--- config.mk ---
export PLATFORM = ihp-sg13g2
export DESIGN_NAME = fsk_frame_tx
export DESIGN_NICKNAME = d
export VERILOG_FILES = /design/src/rtl/fsk_pkg.sv /design/src/rtl/fsk_tone_gen.sv /design/src/rtl/fsk_frame_tx.sv
export SDC_FILE = /design/constraint.sdc
export NUM_CORES = 1
export LEC_CHECK = 0
export BUFFER_PORTS_ARGS = -buffer_cell sg13g2_buf_2
export CORE_MARGIN = 20
export CORE_UTILIZATION = 45
export DETAILED_ROUTE_END_ITERATION = 6
export GPL_TIMING_DRIVEN = 0
export PLACE_DENSITY = 0.7
export SLEW_MARGIN = 5
export SYNTH_ARGS = -nofsm -noshare
export SYNTH_HDL_FRONTEND = slang
export SYNTH_HIERARCHICAL = 1
export SYNTH_SLANG_ARGS = --single-unit
export TNS_END_PERCENT = 20
--- constraint.sdc ---
create_clock -name clk -period 1.2 [get_ports clk]
set_input_delay 0.24 -clock clk [delete_from_list [all_inputs] [get_ports clk]]
set_output_delay 0.24 -clock clk [all_outputs]
set_load 0.005 [all_outputs]
--- src/rtl/fsk_pkg.sv ---
// Shared definitions for the framed FSK link: FSM state codes, frame length
// and parity helpers (also used by the framed receiver).
package fsk_pkg;

  localparam logic [0:0] IDLE = 1'b0;
  localparam logic [0:0] SEND = 1'b1;

  function automatic int frame_bits(input int data_w, input int parity_en);
    return data_w + ((parity_en != 0) ? 1 : 0) + 2;
  endfunction

  // Zero-extension of narrower words leaves the XOR reduction unchanged.
  function automatic logic parity(input logic [63:0] data, input logic odd);
    return (^data) ^ odd;
  endfunction

endpackage

--- src/rtl/fsk_tone_gen.sv ---
// Square-wave tone generator: half-period picked by the current bit value,
// phase-aligned (output high, counter cleared) whenever restart is asserted.
module fsk_tone_gen
  import fsk_pkg::*;
#(
  parameter int HALF_F0 = 8,
  parameter int HALF_F1 = 4
) (
  input  logic clk,
  input  logic reset,
  input  logic i_enable,
  input  logic i_restart,
  input  logic i_bit,
  output logic o_fsk
);

  localparam int HALF_MAX = (HALF_F0 > HALF_F1) ? HALF_F0 : HALF_F1;
  localparam int TW = (HALF_MAX > 1) ? $clog2(HALF_MAX) : 1;
  localparam logic [TW-1:0] LAST0 = TW'(HALF_F0 - 1);
  localparam logic [TW-1:0] LAST1 = TW'(HALF_F1 - 1);

  logic [TW-1:0] r_cnt;
  logic          r_fsk;
  logic [TW-1:0] w_last;

  assign w_last = i_bit ? LAST1 : LAST0;

  // Enable and restart describe the coming cycle, so the output stays registered.
  always_ff @(posedge clk or posedge reset) begin
    if (reset) begin
      r_cnt <= '0;
      r_fsk <= 1'b0;
    end else if (!i_enable) begin
      r_cnt <= '0;
      r_fsk <= 1'b0;
    end else if (i_restart) begin
      r_cnt <= '0;
      r_fsk <= 1'b1;
    end else if (r_cnt == w_last) begin
      r_cnt <= '0;
      r_fsk <= ~r_fsk;
    end else begin
      r_cnt <= r_cnt + TW'(1);
    end
  end

  assign o_fsk = r_fsk;

endmodule

--- src/rtl/fsk_frame_tx.sv ---
// Framed FSK transmitter: start bit, data LSB first, optional parity, stop bit,
// each bit sent as one of two tones; back-to-back frames without a gap.
module fsk_frame_tx
  import fsk_pkg::*;
#(
  parameter int DATA_W     = 8,
  parameter int PARITY_EN  = 1,
  parameter int PARITY_ODD = 0,
  parameter int BIT_CYCLES = 160,
  parameter int HALF_F0    = 8,
  parameter int HALF_F1    = 4
) (
  input  logic              clk,
  input  logic              reset,
  input  logic [DATA_W-1:0] in_data,
  input  logic              in_valid,
  output logic              in_ready,
  output logic              fsk_out,
  output logic              bit_out,
  output logic              busy,
  output logic              frame_done
);

  localparam int FRAME_BITS = frame_bits(DATA_W, PARITY_EN);
  localparam int CW = (BIT_CYCLES > 1) ? $clog2(BIT_CYCLES) : 1;
  localparam int BW = (FRAME_BITS > 1) ? $clog2(FRAME_BITS) : 1;
  localparam logic [CW-1:0] CYC_LAST = CW'(BIT_CYCLES - 1);
  localparam logic [BW-1:0] BIT_LAST = BW'(FRAME_BITS - 1);

  if ((HALF_F0 < 1) || (HALF_F1 < 1)) begin : g_bad_half
    $fatal(1, "fsk_frame_tx: HALF_F0 and HALF_F1 must be at least 1");
  end else if (((BIT_CYCLES % (2 * HALF_F0)) != 0) ||
               ((BIT_CYCLES % (2 * HALF_F1)) != 0)) begin : g_bad_bit_cycles
    $fatal(1, "fsk_frame_tx: BIT_CYCLES must be a multiple of 2*HALF_F0 and 2*HALF_F1");
  end

  logic [0:0]            r_state;
  logic [BW-1:0]         r_bit_cnt;
  logic [CW-1:0]         r_cyc_cnt;
  logic [FRAME_BITS-1:0] r_shift;
  logic                  r_in_ready;
  logic                  r_bit_out;
  logic                  r_busy;
  logic                  r_frame_done;

  logic [FRAME_BITS-1:0] w_frame;
  logic                  w_accept;
  logic [0:0]            w_nxt_state;
  logic [BW-1:0]         w_nxt_bit;
  logic [CW-1:0]         w_nxt_cyc;
  logic [FRAME_BITS-1:0] w_nxt_shift;
  logic                  w_nxt_last;

  assign w_accept = in_valid && r_in_ready;

  // Bit 0 of the frame goes out first; filler above the stop bit is never used.
  always_comb begin
    w_frame = '1;
    w_frame[0] = 1'b0;
    w_frame[DATA_W:1] = in_data;
    if (PARITY_EN != 0) begin
      w_frame[FRAME_BITS-2] = parity(64'(in_data), PARITY_ODD != 0);
    end
  end

  always_comb begin
    w_nxt_state = r_state;
    w_nxt_bit   = r_bit_cnt;
    w_nxt_cyc   = r_cyc_cnt;
    w_nxt_shift = r_shift;
    case (r_state)
      IDLE: begin
        if (w_accept) begin
          w_nxt_state = SEND;
          w_nxt_bit   = '0;
          w_nxt_cyc   = '0;
          w_nxt_shift = w_frame;
        end
      end
      default: begin
        if (r_cyc_cnt == CYC_LAST) begin
          w_nxt_cyc = '0;
          if (r_bit_cnt == BIT_LAST) begin
            w_nxt_bit = '0;
            if (w_accept) begin
              w_nxt_shift = w_frame;
            end else begin
              w_nxt_state = IDLE;
            end
          end else begin
            w_nxt_bit   = r_bit_cnt + BW'(1);
            w_nxt_shift = {1'b1, r_shift[FRAME_BITS-1:1]};
          end
        end else begin
          w_nxt_cyc = r_cyc_cnt + CW'(1);
        end
      end
    endcase
  end

  assign w_nxt_last = (w_nxt_state == SEND) && (w_nxt_bit == BIT_LAST) &&
                      (w_nxt_cyc == CYC_LAST);

  // Outputs are derived from the next state so they line up with it when registered.
  always_ff @(posedge clk or posedge reset) begin
    if (reset) begin
      r_state      <= IDLE;
      r_bit_cnt    <= '0;
      r_cyc_cnt    <= '0;
      r_shift      <= '0;
      r_in_ready   <= 1'b0;
      r_bit_out    <= 1'b0;
      r_busy       <= 1'b0;
      r_frame_done <= 1'b0;
    end else begin
      r_state      <= w_nxt_state;
      r_bit_cnt    <= w_nxt_bit;
      r_cyc_cnt    <= w_nxt_cyc;
      r_shift      <= w_nxt_shift;
      r_in_ready   <= (w_nxt_state == IDLE) || w_nxt_last;
      r_bit_out    <= (w_nxt_state == SEND) ? w_nxt_shift[0] : 1'b1;
      r_busy       <= (w_nxt_state == SEND);
      r_frame_done <= w_nxt_last;
    end
  end

  fsk_tone_gen #(
    .HALF_F0(HALF_F0),
    .HALF_F1(HALF_F1)
  ) u_tone (
    .clk      (clk),
    .reset    (reset),
    .i_enable (w_nxt_state == SEND),
    .i_restart(w_nxt_cyc == '0),
    .i_bit    (r_bit_out),
    .o_fsk    (fsk_out)
  );

  assign in_ready   = r_in_ready;
  assign bit_out    = r_bit_out;
  assign busy       = r_busy;
  assign frame_done = r_frame_done;

endmodule

=== Word-level counts from Yosys, hierarchy flattened ===
Cells that the tools add are included.

* Bits in registers: 31
* Bits in latches: 0
* Bits in writable memories: 0
* Bits in read-only memories: 0
* Input bits: 11
* Output and inout bits: 5
* Logic and storage cells: 51
* Memories kept: 0

* Add/subtract/negate cells: 3
* $mul: 0
* Divide/modulo/power cells: 0
* Order comparisons: 0
* Equality and inequality tests: 7
* Shift-type cells: 0
* Muxes and demuxes: 23
* Bitwise logic cells: 2
* Reductions and logical operators: 6

{| class="wikitable"
|+ Operators by type and width
! operator !! count
|-
| XOR reduction 64 bit || 1
|-
| 2-to-1 mux 11 bit || 4
|-
| 2-to-1 mux 8 bit || 3
|-
| == test 8 bit (second input constant) || 2
|-
| 2-to-1 mux 4 bit || 4
|-
| 2-to-1 mux 3 bit || 4
|-
| adder 8 x 1 -> 8 bit (second input constant) || 1
|-
| == test 4 bit (second input constant) || 2
|-
| zero test 8 bit || 1
|-
| 2-to-1 mux 1 bit || 8
|-
| adder 4 x 1 -> 4 bit (second input constant) || 1
|-
| adder 3 x 1 -> 3 bit (second input constant) || 1
|-
| == test 3 bit || 1
|-
| logical AND 1 bit || 3
|-
| inequality test 3 bit (second input constant) || 1
|-
| inequality test 2 x 1 -> 1 bit (second input constant) || 1
|-
| inverter 1 bit || 2
|-
| logical OR 1 bit || 1
|}

=== Logic depth before layout (Yosys ltp) ===
Gate-level depths: netlist (run 1).

* Depth in word-level cells: 8
* Mapped depth: 9
* Mapped depth without buffers: 8

=== By module ===
Netlist (run 1), hierarchy kept.

{| class="wikitable"
|+ Modules (own cells, without submodules)
! module !! instances !! cells each !! area each (um^2) !! sequential area each (um^2)
|-
| fsk_frame_tx || 1 || 174 || 2737.4 || 1322.7
|-
| fsk_tone_gen || 1 || 21 || 353.8 || 196.0
|}

=== Worst setup path after synthesis (run 1) ===
No wires, ideal clock.

* Kind: register -> register
* Start: register, netlist name busy
* End: register u_tone.r_fsk (netlist: u_tone/o_fsk)
* Setup time: 129 ps
* Data arrival time: 1156 ps
* Data required time: 1071 ps
* Slack: -84 ps
* Cell stages (with the launch flop): 9
* Buffers on the path: 2
* Clock period less this slack: 1284 ps
* Cell sequence: dfrbpq_1 -> buf_1 -> buf_1 -> nand4_1 -> o21ai_1 -> and4_1 -> nor2_1 -> a21o_1 -> nor3_1

{| class="wikitable"
|+ RTL lines
! element !! RTL line !! text
|-
| end signal: assignment || fsk_tone_gen.sv:41 || <nowiki>r_fsk <= ~r_fsk;</nowiki>
|-
| end: declaration || fsk_tone_gen.sv:23 || <nowiki>logic r_fsk;</nowiki>
|}

==> impl_metrics.env, run 1 <==
export IMPL_hold_path_class="in -> reg"
export IMPL_wire_per_inst_um=22.4
export IMPL_netlist_instances=195
export IMPL_synth_comb_area_leader="simple AND/OR/NAND/NOR gates"
export IMPL_min_period_ns=1.26
export IMPL_crit_top_cell="o21ai_1"
export IMPL_wl_mm=5.91
export IMPL_tightest_slew_ns=0.247
export IMPL_layout_drive_gt1_share_pct=26.1
export IMPL_drtAntennaViolNets=0
export IMPL_synth_most_common_cell="dfrbpq_1"
export IMPL_root_buffer="buf_4"
export IMPL_hold_viol=0
export IMPL_fin_tns_setup_ns=-0.229
export IMPL_max_slew_margin_pct=90.2
export IMPL_antennaDiodeCount=0
export IMPL_drv_slew=0
export IMPL_status="finished with violations"
export IMPL_synth_compound_area_share_pct=15.8
export IMPL_pre_cts_slack_ns=-0.515
export IMPL_first_pass_iters=5
export IMPL_drv_fanout=0
export IMPL_slowest_stage="or4_1"
export IMPL_rsz0062_at_grt="true"
export IMPL_crit_chain="buf_8, inv_4, or4_1, o21ai_1, o21ai_1, and4_1, buf_2, nand2b_2, a21oi_2"
export IMPL_die_area_um2=15100
export IMPL_ys_flop_type="dfrbpq_1"
export IMPL_port_buffers=15
export IMPL_areaGrowthSynthToFinish_pct=26.3
export IMPL_ys_seq_elements=31
export IMPL_setup_viol=6
export IMPL_antenna_found_initial=0
export IMPL_synth_area_um2=3090
export IMPL_synth_top_area_share_pct=49.1
export IMPL_nFillCells=351
export IMPL_num_rows=21
export IMPL_multiInputGateArea_um2=1470
export IMPL_power_density_nw_per_um2=490
export IMPL_insertion_delay_ns=0.22
export IMPL_start_util_pct=47.2
export IMPL_synthTopCellsByArea="dfrbpq_1 49%, o21ai_1 7.3%, a22oi_1 5.3%, nand2_1 5.2%, xnor2_1 4.7%"
export IMPL_finClkSkew_ns=0.00355
export IMPL_worst_setup_path_end_kind="flip-flop"
export IMPL_critPathMaxFanout=7
export IMPL_grt_pass1_vias=1553
export IMPL_synthDistinctLibCells=30
export IMPL_synth_avg_cell_area_um2=15.9
export IMPL_drc_errors=0
export IMPL_cts_max_level=3
export IMPL_gp_congestion=0.499
export IMPL_synth_area_leader_cell="dfrbpq_1"
export IMPL_fmax_mhz=795
export IMPL_synth_xor_area_share_pct=4.70
export IMPL_maxCapViolCount=0
export IMPL_grt_util_all_layers_pct=5.33
export IMPL_grt_max_degree=9
export IMPL_ys_seq_area_share_pct=49.1
export IMPL_ys_warn_count=4
export IMPL_cts_tree="built"
export IMPL_path_class="reg -> reg"
export IMPL_n_tap_cell=0
export IMPL_clock_path_buffers=2
export IMPL_required_ns=1.29
export IMPL_hpwl_mm=3.91
export IMPL_violations="negative setup slack"
export IMPL_grt_pass1_wl_mm=9.19
export IMPL_regArea_um2=1530
export IMPL_initialDrtViolationCount=62
export IMPL_setup_ws_ns=-0.0586
export IMPL_dr_total_vias=1628
export IMPL_cts_inserted_buffers=9
export IMPL_clock_sinks=31
export IMPL_fp_dieH_um=123
export IMPL_arrival_ns=1.35
export IMPL_ios=16
export IMPL_peakVddDrop_uv=4670
export IMPL_core_um2=6550
export IMPL_synth_simple_area_share_pct=24.1
export IMPL_nets=276
export IMPL_synthMuxAreaShare_pct=0.587
export IMPL_cp_slowest_stage_delay_ns=0.23
export IMPL_synth_net_count=206
export IMPL_final_core_util_pct=59.6
export IMPL_die_w_um=123
export IMPL_cp_start_kind="flip-flop"
export IMPL_grt_overflow_total=0
export IMPL_min_period_over_period_pct=105
export IMPL_path_clk_slew_ns=0.04
export IMPL_synthTopCellsByCount="31 x dfrbpq_1, 25 x o21ai_1, 22 x nand2_1, 15 x a22oi_1, 14 x inv_1"
export IMPL_p_leak_uw=0.191
export IMPL_avgViaCountPerCell=6.17
metrics by stage:
stage	cells	power (µW)	hold slack (ns)	cell area (µm²)
after floorplan	195	1390	0.263	3100
after global routing	264	1970	0.195	3900
after global placement	210	1410	0.274	3230
after CTS	252	1930	0.187	3750
after detailed placement	223	1410	0.281	3330
final	264	1910	0.200	3900
kinds of logic (layout without fill, tap and decap cells):
logic type | count (synthesis) | in the layout
muxes | 1 | 1
and+or+nand+nor | 83 | 83
buffers and inverters | 21 | 90
AOI/OAI and AO/OA | 49 | 49
xor gates and xnor gates | 10 | 10
DFF | 31 | 31
worst max-delay path, delay by kind of cell, from the launching register on:
family / cells / cell delay (ns)
AOI/OAI and AO/OA: 3 / 0.23
buffers and inverters: 3 / 0.22
DFF: 1 / 0.20
and+or+nand+nor: 3 / 0.48
cell type report:
class	instances	area share, %
clock buffer	9	3.35
buffer	3	1.91
clock inverter	1	0.139
multi-input combinational	143	37.7
sequential	31	39.3
inverter	14	2.09
timing repair buffer	63	15.6
what timing repair did:
action / 4_1_cts / 5_1_grt
endpoints found under the setup margin: 22 / 19
setup buffers: 23 / 13
resized for setup: 36 / 16
hold buffers: 0 / 0
pin swaps: 11 / 11
gates cloned: 0 / 0
final timing paths:
check,start,endpoint,cells after the start,slack [ns]
max in group asynchronous,reset,r_cyc_cnt[0]$_DFF_PP0_,4,0.56
min reg2reg,r_shift[6]$_DFFE_PP0P_,r_shift[6]$_DFFE_PP0P_,2,0.29
max reg2reg,busy$_DFF_PP0_,u_tone/r_cnt[2]$_DFF_PP0_,9,-0.06
max,busy$_DFF_PP0_,u_tone/r_cnt[2]$_DFF_PP0_,9,-0.06
min,in_data[3],r_shift[4]$_DFFE_PP0P_,3,0.20
min in group asynchronous,reset,u_tone/r_cnt[2]$_DFF_PP0_,2,0.30
power by group:
group	switching, µW	total (µW)	internal [µW]
clock	232	507	276
sequential	0	1350	1350
combinational	29.2	52.9	23.7
total	261	1910	1650
registers in the layout, indices dropped and copies added (netlist names):
register / count
bit_out: 1
busy: 1
frame_done: 1
in_ready: 1
r_bit_cnt: 4
r_cyc_cnt: 8
r_shift: 11
u_tone/o_fsk: 1
u_tone/r_cnt: 3
layout by cell type, fill, tap and decap left out, types with 3 or more instances in the layout:
cell type,n
a21oi_1,4
a22oi_1,15
and2_1,4
buf_1,38
buf_2,18
buf_4,13
buf_8,4
dfrbpq_1,23
dfrbpq_2,8
inv_1,14
nand2_1,19
nand2_2,6
nand2b_1,10
nand3_1,9
nand4_1,4
nor2_1,3
nor2_2,8
nor2b_1,3
nor3_1,3
o21ai_1,25
xnor2_1,10
routing by layer:
metal	part of all wire (%)	up-vias	track usage (%)	wire, µm
Metal5	0.34	-	0	20
Metal4	5.1	2	0.185	299
Metal3	42	53	8.24	2460
Metal2	53	732	13.6	3130
Metal1	-	841	-	-
Power figures use the tool's default switching activity.
==> inputs of run 2 (changes only) <==
--- a/config.mk
+++ b/config.mk
@@ -10,10 +10,9 @@
 export CORE_UTILIZATION = 45
 export DETAILED_ROUTE_END_ITERATION = 6
 export GPL_TIMING_DRIVEN = 0
-export PLACE_DENSITY = 0.7
+export PLACE_DENSITY_LB_ADDON = 0.3
 export SLEW_MARGIN = 5
 export SYNTH_ARGS = -nofsm -noshare
 export SYNTH_HDL_FRONTEND = slang
-export SYNTH_HIERARCHICAL = 1
 export SYNTH_SLANG_ARGS = --single-unit
 export TNS_END_PERCENT = 20
==> run 2 against run 1 <==
  * Critical path depth unchanged
  * Flip-flop and latch count stayed put
  * Highest routed layer is now Metal4
  * Synthesized cell count down 1.5%
  * Total power grew 0.61%
  * Critical endpoint is now frame_done$_DFF_PP0_
  * The flow still finishes with violations (negative setup slack)
  * Hold slack improved by 0.084 ns
  * Clock skew is 0.0054 ns higher
  * Die area up 2.7%
  * Clock-buffer cell count did not move
  * Maximum frequency shrank 1.5%
==> impl_metrics.env, run 2 <==
export IMPL_status="finished with violations"
export IMPL_violations="negative setup slack"
export IMPL_grt_pass1_vias=1527
export IMPL_clock_path_buffers=2
export IMPL_port_buffers=15
export IMPL_arrival_ns=1.36
export IMPL_path_clk_slew_ns=0.04
export IMPL_timing_rr_end="frame_done$_DFF_PP0_"
export IMPL_die_w_um=125
export IMPL_layout_commonest_cell="dfrbpq_1"
export IMPL_netlist_instances=192
export IMPL_synth_top_area_share_pct=47.2
export IMPL_top_register="r_shift"
export IMPL_cts_inserted_buffers=9
export IMPL_drv_fanout=0
export IMPL_gp_congestion=0.481
export IMPL_nets=256
export IMPL_num_rows=21
export IMPL_required_ns=1.28
export IMPL_min_period_ns=1.28
export IMPL_tightest_slew_ns=0.233
export IMPL_setup_ws_ns=-0.0781
export IMPL_synthDistinctLibCells=30
export IMPL_path_class="reg -> reg"
export IMPL_cellInternalPower_uw=1650
export IMPL_p_sw_uw=280
export IMPL_drv_slew=0
export IMPL_rrSetupSlack_ns=-0.08
export IMPL_drtAntennaViolNets=0
export IMPL_initialDrtViolationCount=70
export IMPL_ios=16
export IMPL_synth_simple_area_share_pct=22.4
export IMPL_synth_net_count=203
export IMPL_avgViaCountPerCell=6.29
export IMPL_critPathMaxFanout=5
export IMPL_largest_reg_flops=11
export IMPL_ys_warn_count=1
export IMPL_hpwl_mm=3.92
export IMPL_antennaDiodeCount=0
export IMPL_rr_worst_depth=9
export IMPL_wl_mm=5.68
export IMPL_start_util_pct=48.2
export IMPL_areaGrowthSynthToFinish_pct=17.6
export IMPL_hold_buffers=0
export IMPL_grt_util_all_layers_pct=5.16
export IMPL_synth_most_common_cell="dfrbpq_1"
export IMPL_root_buffer="buf_4"
export IMPL_fp_dieH_um=125
export IMPL_core_um2=6670
export IMPL_synth_compound_area_share_pct=12.2
export IMPL_p_leak_uw=0.204
export IMPL_maxCapViolCount=0
export IMPL_regArea_um2=1530
export IMPL_synth_area_leader_cell="dfrbpq_1"
export IMPL_layout_common_cells="24 x dfrbpq_1, 22 x buf_2, 21 x buf_1"
export IMPL_cts_max_level=3
export IMPL_cts_tree="built"
export IMPL_whs_path_depth=1
export IMPL_grt_overflow_total=0
export IMPL_clock_sinks=31
export IMPL_setup_viol=10
export IMPL_peakVddDrop_uv=2930
export IMPL_insertion_delay_ns=0.23
export IMPL_synth_avg_cell_area_um2=16.7
export IMPL_combPwrFrac_pct=2.8
export IMPL_ys_seq_elements=31
export IMPL_hold_path_class="reg -> reg"
export IMPL_largest_registers="r_shift (11), r_cyc_cnt (8), r_bit_cnt (4)"
export IMPL_antenna_found_initial=0
export IMPL_die_area_um2=15500
export IMPL_synthTopCellsByArea="dfrbpq_1 47%, mux2_1 9.6%, o21ai_1 5.1%, xnor2_1 4.5%, a21oi_1 4.0%"
export IMPL_max_slew_margin_pct=90.7
export IMPL_n_tap_cell=0
export IMPL_dr_total_vias=1534
export IMPL_worst_setup_path_end_kind="flip-flop"
export IMPL_min_from="u_tone.r_cnt[0]$_DFF_PP0_"
export IMPL_pre_cts_slack_ns=-0.347
export IMPL_power_density_nw_per_um2=509
export IMPL_finalPower_uw=1930
export IMPL_synthTopCellsByCount="31 x dfrbpq_1, 18 x o21ai_1, 17 x mux2_1, 17 x nand2_1"
export IMPL_reg2reg_from="r_cyc_cnt[4]$_DFF_PP0_"
export IMPL_layout_drive_gt1_share_pct=24.6
export IMPL_finClkSkew_ns=0.00892
export IMPL_ys_flop_type="dfrbpq_1"
export IMPL_cp_start_kind="flip-flop"
export IMPL_ys_seq_area_share_pct=47.2
export IMPL_rsz0062_at_grt="true"
export IMPL_clkPwrFrac_pct=27.3
export IMPL_seqPwrFrac_pct=69.9
export IMPL_drc_errors=0
export IMPL_hold_viol=0
export IMPL_synth_area_um2=3220
export IMPL_synth_xor_area_share_pct=4.51
export IMPL_grt_pass1_wl_mm=8.91
export IMPL_final_core_util_pct=56.7
export IMPL_min_period_over_period_pct=107
export IMPL_multiInputGateArea_um2=1620
export IMPL_hold_end="u_tone.r_cnt[0]$_DFF_PP0_"
export IMPL_wire_per_inst_um=23.3
export IMPL_grt_max_degree=9
export IMPL_first_pass_iters=4
export IMPL_synth_comb_area_leader="simple AND/OR/NAND/NOR gates"
export IMPL_synthMuxAreaShare_pct=9.59
export IMPL_nFillCells=359
export IMPL_switching_share_pct=14.5
export IMPL_fmax_mhz=782
[run 2: cell families (layout without fill, tap and decap cells)]
kind of cell / after synthesis / in the layout
flip-flops: 31 / 31
buffers and inverters: 16 / 68
AO/OA/AOI/OAI: 40 / 40
XOR/XNOR: 10 / 10
multiplexers: 17 / 17
AND/OR/NAND/NOR: 78 / 78
[run 2: how the worst max path moves through the flow]
| stage | from | to | slack, ns | cells after the start |
|---|---|---|---|---|
| 6_report | r_cyc_cnt[4]$_DFF_PP0_ | frame_done$_DFF_PP0_ | -0.08 | 9 |
| 5_1_grt | r_cyc_cnt[7]$_DFF_PP0_ | frame_done$_DFF_PP0_ | -0.18 | 6 |
| 4_1_cts | r_cyc_cnt[2]$_DFF_PP0_ | frame_done$_DFF_PP0_ | -0.10 | 8 |
| 3_5_place_dp | r_cyc_cnt[2]$_DFF_PP0_ | frame_done$_DFF_PP0_ | -0.35 | 8 |
| 3_3_place_gp | r_cyc_cnt[1]$_DFF_PP0_ | frame_done$_DFF_PP0_ | -0.21 | 6 |
| 2_1_floorplan | r_cyc_cnt[2]$_DFF_PP0_ | frame_done$_DFF_PP0_ | 0.03 | 7 |
[run 2: worst max-delay path, stage by stage (launching register included)]
cell and delay, ns:
dfrbpq_2 0.20, nand3_1 0.11, buf_2 0.11, buf_1 0.07, buf_1 0.07, nor4_1 0.11
a221oi_1 0.10, inv_1 0.07, nand4_1 0.17, nor3_1 0.14
[run 2: power by group through the flow]
stage,Combinational (µW),Sequential (µW),Clock [µW]
4_1_cts,54.1,1340,532
2_1_floorplan,29.0,1350,0
6_report,53.1,1350,527
3_5_place_dp,53.6,1350,0
5_1_grt,58.5,1350,576
3_3_place_gp,48.5,1350,0
[run 2: what timing repair did]
item | 4_1_cts | 5_1_grt
gates resized for setup | 17 | 18
setup buffers | 9 | 8
endpoints found under the setup margin | 18 | 22
pin swaps | 9 | 11
[run 2: final cells by class]
| class | count | share of cell area, % |
|---|---|---|
| sequential | 31 | 40.5 |
| buffer | 5 | 1.39 |
| clock buffer | 9 | 3.45 |
| multi-input combinational | 145 | 42.8 |
| clock inverter | 1 | 0.144 |
| timing repair buffer | 43 | 10.3 |
| inverter | 10 | 1.44 |
[run 2: layer usage]
| layer | share of wire (%) | global-route usage [%] | routed length (µm) |
|---|---|---|---|
| Metal2 | 50 | 12.3 | 2810 |
| Metal3 | 44 | 8.49 | 2530 |
| Metal4 | 6.0 | 0.361 | 338 |
| Metal5 | 0 | 0 | 0 |
[run 2: stage by stage]
| stage | TNS, ns | area, µm² | std cells | hold WS (ns) |
|---|---|---|---|---|
| floorplan | 0 | 3220 | 192 | 0.257 |
| global placement | -2.87 | 3350 | 207 | 0.274 |
| detailed placement | -3.68 | 3440 | 219 | 0.277 |
| CTS | -0.192 | 3680 | 237 | 0.287 |
| global route | -1.10 | 3780 | 244 | 0.300 |
| finish | -0.303 | 3780 | 244 | 0.283 |
